## src/rtl/multicycle_controller.sv

```systemverilog
// Control FSM for a multi-cycle MIPS datapath with a shared memory and a
// shared ALU. It steps each instruction through fetch, decode, execute,
// memory and writeback, and produces every datapath enable, mux select and
// ALU control. Memory states wait on mem_ready. Unsupported opcodes and
// functs raise a one-cycle illegal pulse, and the machine resumes at fetch.
//
// Ports:
//   clk, resetn         clock (rising edge), asynchronous active-low reset
//   op, funct           instruction fields from the instruction register
//   zero                ALU zero flag, used only for branch PC enable
//   mem_ready           memory completes the current access this cycle
//   mem_req, iord       memory access active, address select (1 = ALUOut)
//   memwrite, irwrite   memory write strobe, instruction register load
//   regdst, memtoreg    write register select, write-back data select
//   regwrite            register file write
//   alusrca, alusrcb    ALU operand selects
//   pcsrc, pcen         next-PC select, PC register enable
//   alucont             ALU operation
//   illegal             one-cycle pulse on an unsupported instruction
//   state               current state, for debug
module multicycle_controller #(
    parameter int unsigned STATE_W = 4
) (
    input  logic               clk,
    input  logic               resetn,
    input  logic [5:0]         op,
    input  logic [5:0]         funct,
    input  logic               zero,
    input  logic               mem_ready,
    output logic               mem_req,
    output logic               iord,
    output logic               memwrite,
    output logic               irwrite,
    output logic               regdst,
    output logic               memtoreg,
    output logic               regwrite,
    output logic               alusrca,
    output logic [1:0]         alusrcb,
    output logic [1:0]         pcsrc,
    output logic               pcen,
    output logic [2:0]         alucont,
    output logic               illegal,
    output logic [STATE_W-1:0] state
);

    localparam logic [5:0] OP_R    = 6'b000000;
    localparam logic [5:0] OP_LW   = 6'b100011;
    localparam logic [5:0] OP_SW   = 6'b101011;
    localparam logic [5:0] OP_BEQ  = 6'b000100;
    localparam logic [5:0] OP_ADDI = 6'b001000;
    localparam logic [5:0] OP_J    = 6'b000010;

    localparam logic [5:0] FN_ADD  = 6'b100000;
    localparam logic [5:0] FN_SUB  = 6'b100010;
    localparam logic [5:0] FN_AND  = 6'b100100;
    localparam logic [5:0] FN_OR   = 6'b100101;
    localparam logic [5:0] FN_SLT  = 6'b101010;

    localparam logic [2:0] ALU_ADD = 3'b010;
    localparam logic [2:0] ALU_SUB = 3'b110;
    localparam logic [2:0] ALU_AND = 3'b000;
    localparam logic [2:0] ALU_OR  = 3'b001;
    localparam logic [2:0] ALU_SLT = 3'b111;

    typedef enum logic [3:0] {
        S_FETCH   = 4'd0,
        S_DECODE  = 4'd1,
        S_MEMADR  = 4'd2,
        S_MEMRD   = 4'd3,
        S_MEMWB   = 4'd4,
        S_MEMWR   = 4'd5,
        S_RTYPEEX = 4'd6,
        S_RTYPEWB = 4'd7,
        S_BEQEX   = 4'd8,
        S_ADDIEX  = 4'd9,
        S_ADDIWB  = 4'd10,
        S_JEX     = 4'd11,
        S_ILLEGAL = 4'd12
    } state_t;

    typedef enum logic [1:0] {
        AOP_ADD   = 2'd0,
        AOP_SUB   = 2'd1,
        AOP_FUNCT = 2'd2
    } aluop_t;

    state_t     state_q;
    state_t     state_d;
    aluop_t     aluop;
    logic       pcwrite;
    logic       branch;
    logic [2:0] funct_alucont;
    logic       funct_ok;

    // State register; reset returns to fetch immediately.
    always_ff @(posedge clk or negedge resetn) begin
        if (!resetn) begin
            state_q <= S_FETCH;
        end else begin
            state_q <= state_d;
        end
    end

    // R-type funct decode; unsupported functs fall back to add and are flagged.
    always_comb begin
        funct_alucont = ALU_ADD;
        funct_ok      = 1'b1;
        case (funct)
            FN_ADD:  funct_alucont = ALU_ADD;
            FN_SUB:  funct_alucont = ALU_SUB;
            FN_AND:  funct_alucont = ALU_AND;
            FN_OR:   funct_alucont = ALU_OR;
            FN_SLT:  funct_alucont = ALU_SLT;
            default: funct_ok      = 1'b0;
        endcase
    end

    // Next state and Moore output decode.
    always_comb begin
        state_d  = state_q;
        mem_req  = 1'b0;
        iord     = 1'b0;
        memwrite = 1'b0;
        irwrite  = 1'b0;
        regdst   = 1'b0;
        memtoreg = 1'b0;
        regwrite = 1'b0;
        alusrca  = 1'b0;
        alusrcb  = 2'b00;
        pcsrc    = 2'b00;
        pcwrite  = 1'b0;
        branch   = 1'b0;
        illegal  = 1'b0;
        aluop    = AOP_ADD;

        case (state_q)
            S_FETCH: begin
                // PC + 4 through the ALU; IR and PC commit only when the read lands.
                mem_req = 1'b1;
                alusrcb = 2'b01;
                irwrite = mem_ready;
                pcwrite = mem_ready;
                if (mem_ready) begin
                    state_d = S_DECODE;
                end
            end
            S_DECODE: begin
                // Branch target is computed speculatively into ALUOut.
                alusrcb = 2'b11;
                case (op)
                    OP_LW, OP_SW: state_d = S_MEMADR;
                    OP_R:         state_d = S_RTYPEEX;
                    OP_BEQ:       state_d = S_BEQEX;
                    OP_ADDI:      state_d = S_ADDIEX;
                    OP_J:         state_d = S_JEX;
                    default:      state_d = S_ILLEGAL;
                endcase
            end
            S_MEMADR: begin
                alusrca = 1'b1;
                alusrcb = 2'b10;
                state_d = (op == OP_LW) ? S_MEMRD : S_MEMWR;
            end
            S_MEMRD: begin
                mem_req = 1'b1;
                iord    = 1'b1;
                if (mem_ready) begin
                    state_d = S_MEMWB;
                end
            end
            S_MEMWB: begin
                regwrite = 1'b1;
                memtoreg = 1'b1;
                state_d  = S_FETCH;
            end
            S_MEMWR: begin
                // The strobe is qualified by mem_ready so a stall never writes.
                mem_req  = 1'b1;
                iord     = 1'b1;
                memwrite = mem_ready;
                if (mem_ready) begin
                    state_d = S_FETCH;
                end
            end
            S_RTYPEEX: begin
                alusrca = 1'b1;
                aluop   = AOP_FUNCT;
                state_d = funct_ok ? S_RTYPEWB : S_ILLEGAL;
            end
            S_RTYPEWB: begin
                regwrite = 1'b1;
                regdst   = 1'b1;
                state_d  = S_FETCH;
            end
            S_BEQEX: begin
                alusrca = 1'b1;
                aluop   = AOP_SUB;
                branch  = 1'b1;
                pcsrc   = 2'b01;
                state_d = S_FETCH;
            end
            S_ADDIEX: begin
                alusrca = 1'b1;
                alusrcb = 2'b10;
                state_d = S_ADDIWB;
            end
            S_ADDIWB: begin
                regwrite = 1'b1;
                state_d  = S_FETCH;
            end
            S_JEX: begin
                pcsrc   = 2'b10;
                pcwrite = 1'b1;
                state_d = S_FETCH;
            end
            S_ILLEGAL: begin
                illegal = 1'b1;
                state_d = S_FETCH;
            end
            default: begin
                state_d = S_FETCH;
            end
        endcase

        case (aluop)
            AOP_SUB:   alucont = ALU_SUB;
            AOP_FUNCT: alucont = funct_alucont;
            default:   alucont = ALU_ADD;
        endcase

        pcen = pcwrite | (branch & zero);

        // Quiet, side-effect-free outputs while reset is asserted.
        if (!resetn) begin
            mem_req  = 1'b0;
            iord     = 1'b0;
            memwrite = 1'b0;
            irwrite  = 1'b0;
            regdst   = 1'b0;
            memtoreg = 1'b0;
            regwrite = 1'b0;
            alusrca  = 1'b0;
            alusrcb  = 2'b01;
            pcsrc    = 2'b00;
            pcen     = 1'b0;
            alucont  = ALU_ADD;
            illegal  = 1'b0;
        end
    end

    assign state = STATE_W'(state_q);

endmodule

```

## config.mk

```make
export PLATFORM = ihp-sg13g2
export DESIGN_NAME = multicycle_controller
export DESIGN_NICKNAME = d
export VERILOG_FILES = /design/src/rtl/multicycle_controller.sv
export SDC_FILE = /design/constraint.sdc
export NUM_CORES = 1
export LEC_CHECK = 0
export BUFFER_PORTS_ARGS = -buffer_cell sg13g2_buf_2
export CAP_MARGIN = 25
export CORE_AREA = 20 20 83 86
export CTS_CLUSTER_SIZE = 8
export DETAILED_ROUTE_END_ITERATION = 10
export DIE_AREA = 0 0 103 106
export GPL_ROUTABILITY_DRIVEN = 0
export RECOVER_POWER = 50
export SLEW_MARGIN = 20
export SYNTH_ARGS = -nofsm -noshare
export SYNTH_HDL_FRONTEND = slang
export SYNTH_SLANG_ARGS = --single-unit
```

## constraint.sdc

```tcl
create_clock -name clk -period 1.45 [get_ports clk]
set_clock_uncertainty 0.2 [all_clocks]
set_input_delay 0.145 -clock clk [delete_from_list [all_inputs] [get_ports clk]]
set_output_delay 0.145 -clock clk [all_outputs]
set_load 0.05 [all_outputs]
```

# [Word-level counts from Yosys, hierarchy flattened]
# Index checks and enable logic that the tools add are counted.
[classes] eq_ne=27 muxes=37 bitwise_logic=2 reduce_logical=10
[ops] operator="$eq 6x6->1 const B" n=7
[ops] operator="$pmux 4 s7" n=1
[ops] operator="$mux 1" n=21
[ops] operator="$eq 4x4->1 const B" n=5
[ops] operator="$pmux 4 s5" n=1
[ops] operator="$eq 4x3->1 const B" n=4
[ops] operator="$mux 4" n=4
[ops] operator="$pmux 3 s4" n=1
[ops] operator="$eq 4x2->1 const B" n=2
[ops] operator="$pmux 2 s2" n=2
[ops] operator="$eq 6x2->1 const B" n=1
[ops] operator="$eq 6x3->1 const B" n=1
[ops] operator="$eq 6x4->1 const B" n=1
[ops] operator="$logic_not 6->1" n=1
[ops] operator="$mux 3" n=2
[ops] operator="$ne 2x2->1 const B" n=3
[ops] operator="$pmux 2 s3" n=1
[ops] operator="$pmux 3 s2" n=1
[ops] operator="$reduce_or 2->1" n=3
[ops] operator="$reduce_or 3->1" n=2
[ops] operator="$reduce_or 5->1" n=1
[ops] operator="$eq 4x1->1 const B" n=1
[ops] operator="$logic_not 4->1" n=1
[ops] operator="$mux 2" n=2
[ops] operator="other kinds (7)" n=7
[totals] register_bits=4 in_bits=16 output_inout_bits=21 elab_cells=77

# [Longest topological paths before layout]
# Gate-level depths: netlist of the first run.
[depth] word_depth=5 ltp_mapped=6 mapped_depth_nobuf=5

# [Worst setup path before layout of the first run]
# OpenSTA, ideal clock, no wires.
[synth_path] path_type="register to output" start="reg state_q[1] (netlist: state[1])" end="out regdst" arrival_time_ns=1.222 required_time_ns=1.105 path_slack_ns=-0.117 stages_incl_launch_ff=4 n_path_buf=1 cell_sequence="dfrbpq_1 buf_1 nand3_1 nor3_1"
[synth_via] elab_chain_len=3
[synth_lines] element="from (decl)" line="87" rtl="state_t state_q;"
[synth_lines] element="from (signal assigned)" line="100" rtl="state_q <= state_d;"
[synth_lines] element="$eq 4x3->1" line="136" rtl="case (state_q)"
[synth_lines] element="$mux 1" line="136"
[synth_lines] element="$mux 1" line="234" rtl="if (!resetn) begin"
[synth_lines] element="to (decl)" line="34" rtl="output logic regdst,"
# Every way passes these cells.

# [Worst setup path in the final report of the first run]
[layout_path] start="reg state_q[3] (netlist: state[3])" end="out alucont[2]"
[layout_via] elab_chain_len=5 word_cells_on_any_way=7 classes_between="4 x eq/ne; 3 x mux"
[layout_lines] element="$eq 4x4->1 or $eq 4x3->1 (tied branches)" line="136"
[layout_lines] element="$pmux 2 s2 (*)" line="136"
[layout_lines] element="$eq 2x2->1 or $eq 2x1->1 (tied branches)" line="225" rtl="case (aluop)"
[layout_lines] element="$pmux 3 s2 (*)" line="225"
[layout_lines] element="$mux 3 (*)" line="234"
[layout_lines] element="to (decl)" line="41" rtl="output logic [2:0] alucont,"
# Every way passes the cells marked *; elsewhere a longest branch is shown, timed or not.

==> flow_metrics.tcl, run 1 <==
set metrics [dict create \
    final_common_cell "buf_2" \
    grt_overflow 0 \
    syn_area_per_cell_um2 11.2 \
    drv_fanout 0 \
    synthFlopType "dfrbpq_1" \
    finalCriticalPeriod_ns 1.36 \
    fillers 270 \
    taps 0 \
    internal-power_uw 515 \
    ir_drop_uv 8290 \
    syn2layout_area_growth_pct 35.5 \
    whs_path_depth 3 \
    grt_pass1_wl_um 5540 \
    clkPwrFrac_pct 6.4 \
    htreeDepth 1 \
    rsz0062_at_grt "false" \
    synth_area_mm2 0.00114 \
    cts_buffers 3 \
    start_kind "register" \
    initial_core_util_pct 30.1 \
    p_per_area_mw_per_mm2 733 \
    clock_latency_ns 0.14 \
    min_from "mem_ready" \
    cp_max_fo 6 \
    dpl.hpwl_um 3010 \
    clockBufferDepth 2 \
    relSlewSlack_pct 90.9 \
    clockRootBuffer "buf_2" \
    max_freq_mhz 736 \
    crit_path_end_kind "output port" \
    synth-seq-cells 4 \
    die_y_um 106 \
    setup.worst_path.start "state[3]$_DFFE_PN0P_" \
    hold_path.class "in2reg" \
    p_leak_nw 142 \
    regArea_um2 200 \
    yosysSeqAreaShare_pct 17.3 \
    ios 37 \
    core_mm2 0.00377 \
    hold_viol 0 \
    clkTransAtPathRegs_ns 0.03 \
    io_buffers 36 \
    yosys-top-cells-area "dfrbpq_1 17%, nor3_1 9.6%, a21oi_1 6.4%, o21ai_1 6.4%, nor2_1 5.8%" \
    drt_iter0_markers 66 \
    wl_um 3550 \
    setup_tns_ns 0 \
    final_max_slew_viol_count 0 \
    r2r_cells 5 \
    clock_sinks 4 \
    die_area_mm2 0.0109 \
    rrSetupSlack_ns 0.25 \
    grt_antenna_before_repair 0 \
    viasPerCell 5.80 \
    worst_hold_path.endpoint "state[0]$_DFFE_PN0P_" \
    r2r-end "state[1]$_DFFE_PN0P_" \
    synthCells 101 \
    antenna_left 0 \
    pre_cts_slack_ns 0.192 \
    pwr-share-seq_pct 23.7 \
    grt_max_degree 9 \
    die_width_um 103 \
    cp.required_ns 1.11 \
    mostFrequentLayoutCells "34 x buf_2, 12 x buf_1, 9 x nor3_1" \
    globalRoutemetal3Util_pct 6.68 \
    fin_ws_ns 0.0917 \
    fin_total_pwr_mw 1.13 \
    critical_path_arrival_ns 1.01 \
    use_metal4_pct 0 \
    netSwitchingPower_uw 612 \
    multi_input_area_um2 875 \
    cts_tree "built" \
    track_usage_pct 4.62 \
    post-route-drc-count 0 \
    yosysWarnings 1 \
    largest_reg_flops 4 \
    diodes 0 \
    pwr-share-comb_pct 69.9 \
    use_metal2_pct 12.7 \
    rows 16 \
    wl_metal3_um 1430 \
    holdBufCountCts 0 \
    nets 163 \
    yosys.area.top_type "dfrbpq_1" \
    reg2reg_from "state[0]$_DFFE_PN0P_" \
    p_sw_share_pct 54.3 \
    wl_metal4_um 49 \
    setup_viol 0 \
    outcome "completed" \
    syn-num-nets 117 \
    critPathKind "reg2out" \
    vias 841 \
    post_drt_wl_per_cell_um 24.5 \
    period_share_pct 93.7 \
    grt_pass1_vias 854 \
    synth_cell_types 30 \
    worst_pin_slew_ns 0.228 \
    grt.busiest_layer "Metal2" \
    drive_gt1_share_pct 34.5 \
    yosysTopAreaCellShare_pct 17.3 \
    cap_viol_max_count 0 \
    wl_metal2_um 2070 \
    firstDrtPassIters 4 \
]
[metrics by stage]
stage               std cells  util, %  area [um^2]  hold slack, ns
global route              145     40.8         1540          0.0761
floorplan                 101        -         1160          0.0420
CTS                       144     40.3         1520          0.0703
finish                    145     40.8         1540          0.0721
detailed placement        141     39.6         1500           0.213
global placement          141     39.6         1500           0.209
[how the worst max path moves through the flow]
stage	endpoint	cells past startpoint	slack [ns]
after floorplan	alucont[1]	5	0.02
after global placement	alusrca	5	0.19
after detailed placement	mem_req	5	0.19
after CTS	mem_req	5	0.03
after global routing	alucont[2]	6	0.006
final	alucont[2]	5	0.09
[power by group through the flow]
stage	registers (mW)	logic [mW]	clock network [mW]
floorplan	0.320	0.533	0
global placement	0.260	0.781	0
detailed placement	0.263	0.785	0
CTS	0.263	0.790	0.0722
global route	0.273	0.857	0.0787
finish	0.267	0.788	0.0721
[worst max-delay path, stage by stage, from the launching register on]
cell      delay [ns]
dfrbpq_1        0.24
inv_1           0.13
nor2_1          0.16
and2_1          0.14
nand2b_1        0.08
buf_4           0.13
[per-layer routing]
layer   share of wire [%]  vias to the layer above
Metal5                  0                        -
Metal4                1.4                        0
Metal3                 40                       16
Metal2                 58                      382
Metal1                  -                      443
[cells in the mapped netlist (2+ instances only)]
| master | n |
|---|---|
| xnor2_1 | 3 |
| nor2_1 | 9 |
| a21oi_1 | 8 |
| nor2_2 | 2 |
| nor3_1 | 12 |
| a22oi_1 | 2 |
| a221oi_1 | 2 |
| o21ai_1 | 8 |
| nand3_1 | 6 |
| buf_1 | 2 |
| or3_1 | 2 |
| nand2b_1 | 6 |
| dfrbpq_1 | 4 |
| and2_1 | 4 |
| nand2_1 | 6 |
| and3_1 | 2 |
| inv_1 | 6 |
| nor2b_1 | 5 |
[cell type report]
cell class | instances | share of cell area [%]
clock buffers | 3 | 1.77
inverters | 7 | 2.59
multi-input cells | 86 | 56.8
flip-flops and latches | 4 | 13.0
repair buffers | 45 | 25.8
[repair_timing]
item / CTS / global route
resized for setup: 0 / 7
setup buffers: 0 / 1
endpoints found under the setup margin: 0 / 6
[kinds of logic (layout without fill, tap and decap cells)]
family,count (synthesis),after routing,synth area share (%)
simple gates,61,61,50.8
flops,4,4,17.3
buf+inv,11,55,8.15
mux,1,1,1.60
compound gates,21,21,18.4
xor+xnor,3,3,3.83
Power figures use the tool's default switching activity.
==> run 2, diff against run 1 <==
--- a/config.mk
+++ b/config.mk
@@ -12,6 +12,7 @@
 export DETAILED_ROUTE_END_ITERATION = 10
 export DIE_AREA = 0 0 103 106
 export GPL_ROUTABILITY_DRIVEN = 0
+export PLACE_DENSITY = 0.57
 export RECOVER_POWER = 50
 export SLEW_MARGIN = 20
 export SYNTH_ARGS = -nofsm -noshare
==> run 2 against run 1 <==
- via count is 2.7% lower
- sequential share of layout area fell by 0.099 points
- largest power group unchanged
- critical endpoint is now regwrite
- maximum frequency is 0.43% lower
- die area unchanged
- routed wire length fell by 3.6%
- critical path depth unchanged
- hold slack worse by 0.045 ns
- sequential power about the same
- utilization shrank 0.43 points
==> flow_metrics.tcl, run 2 (same netlist as run 1, synthesis figures left out) <==
set metrics [dict create \
    outcome "completed" \
    mostFrequentLayoutCells "34 x buf_2, 14 x buf_1, 9 x nor3_1" \
    drive_gt1_share_pct 32.4 \
    core_mm2 0.00377 \
    clock_sinks 4 \
    clockBufferDepth 2 \
    final_util_pct 40.3 \
    pre_cts_slack_ns 0.190 \
    cp_max_fo 8 \
    die_area_mm2 0.0109 \
    post_drt_wl_per_cell_um 23.6 \
    clockRootBuffer "buf_2" \
    clkTransAtPathRegs_ns 0.03 \
    taps 0 \
    cts_buffers 3 \
    die_width_um 103 \
    cts_tree "built" \
    fin_ws_ns 0.0858 \
    critical_path_arrival_ns 1.02 \
    vias 818 \
    start_kind "register" \
    finalCriticalPeriod_ns 1.36 \
    cp.required_ns 1.11 \
    placed_cells 141 \
    cap_viol_max_count 0 \
    ir_drop_uv 6470 \
    hold_path.class "in2async" \
    initial_core_util_pct 30.1 \
    grt_max_degree 9 \
    whs_ns 0.0268 \
    io_buffers 36 \
    antenna_left 0 \
    critPathKind "reg2out" \
    fin_total_pwr_mw 1.10 \
    final_max_slew_viol_count 0 \
    clock_latency_ns 0.14 \
    syn2layout_area_growth_pct 34.0 \
    setup_viol 0 \
    final_cells 145 \
    drt_iter0_markers 41 \
    relSlewSlack_pct 90.8 \
    diodes 0 \
    largest_reg_flops 4 \
    grt_pass1_vias 869 \
    htreeDepth 1 \
    track_usage_pct 4.44 \
    period_share_pct 94.1 \
    holdBufCountCts 0 \
    grt_antenna_before_repair 0 \
    drv_fanout 0 \
    fillers 273 \
    viasPerCell 5.64 \
    rows 16 \
    crit_path_end_kind "output port" \
    nets 163 \
    die_y_um 106 \
    post-route-drc-count 0 \
    dpl.hpwl_um 2880 \
    final_common_cell "buf_2" \
    max_freq_mhz 733 \
    wl_um 3420 \
    worst_pin_slew_ns 0.231 \
    ios 37 \
    grt_pass1_wl_um 5400 \
    grt_overflow 0 \
    hold_viol 0 \
    firstDrtPassIters 4 \
    p_per_area_mw_per_mm2 725 \
    p_leak_nw 143 \
]
## run 2: metal layers
layer / vias up / GRT usage (%) / wire, um
Metal1: 446 / - / -
Metal2: 366 / 11.8 / 1950
Metal3: 6 / 6.75 / 1450
Metal4: 0 / 0 / 21
Metal5: - / 0 / 0
## run 2: cell type report
class | count | area (um^2) | share of cell area (%)
inverter | 7 | 41.7 | 2.74
sequential | 4 | 196 | 12.9
clock buffer | 3 | 27.2 | 1.79
timing repair buffer | 45 | 383 | 25.1
multi-input combinational | 86 | 875 | 57.4
## run 2: final timing paths
kind / startpoint / to / slack [ns] / depth (start not counted)
max in group asynchronous: resetn / state[1]$_DFFE_PN0P_ / 0.83 / 2
max reg2reg: state[1]$_DFFE_PN0P_ / state[1]$_DFFE_PN0P_ / 0.21 / 6
min in group clk: mem_ready / state[0]$_DFFE_PN0P_ / 0.07 / 3
min: resetn / state[3]$_DFFE_PN0P_ / 0.03 / 1
min reg2reg: state[2]$_DFFE_PN0P_ / state[3]$_DFFE_PN0P_ / 0.18 / 3
max: state[3]$_DFFE_PN0P_ / regwrite / 0.09 / 5
## run 2: stage by stage
step / setup TNS [ns] / cell area [um^2]
2_1_floorplan: 0 / 1160
3_3_place_gp: 0 / 1500
3_5_place_dp: 0 / 1500
4_1_cts: 0 / 1520
5_1_grt: -0.00180 / 1520
6_report: 0 / 1520
## run 2: what timing repair did
item / in CTS / in global routing
gates resized for setup: 0 / 3
setup endpoints to repair: 0 / 5
setup buffers: 0 / 1
## run 2: critical path, stage by stage (launching register included)
cell and delay, ns:
dfrbpq_1 0.28, inv_2 0.11, nor2_1 0.14, a22oi_1 0.12, nor2_1 0.07, buf_2 0.16
## run 2: power by group
group | switching, mW | internal [mW]
Sequential | 0.0508 | 0.219
Combinational | 0.520 | 0.246
Clock | 0.0275 | 0.0403
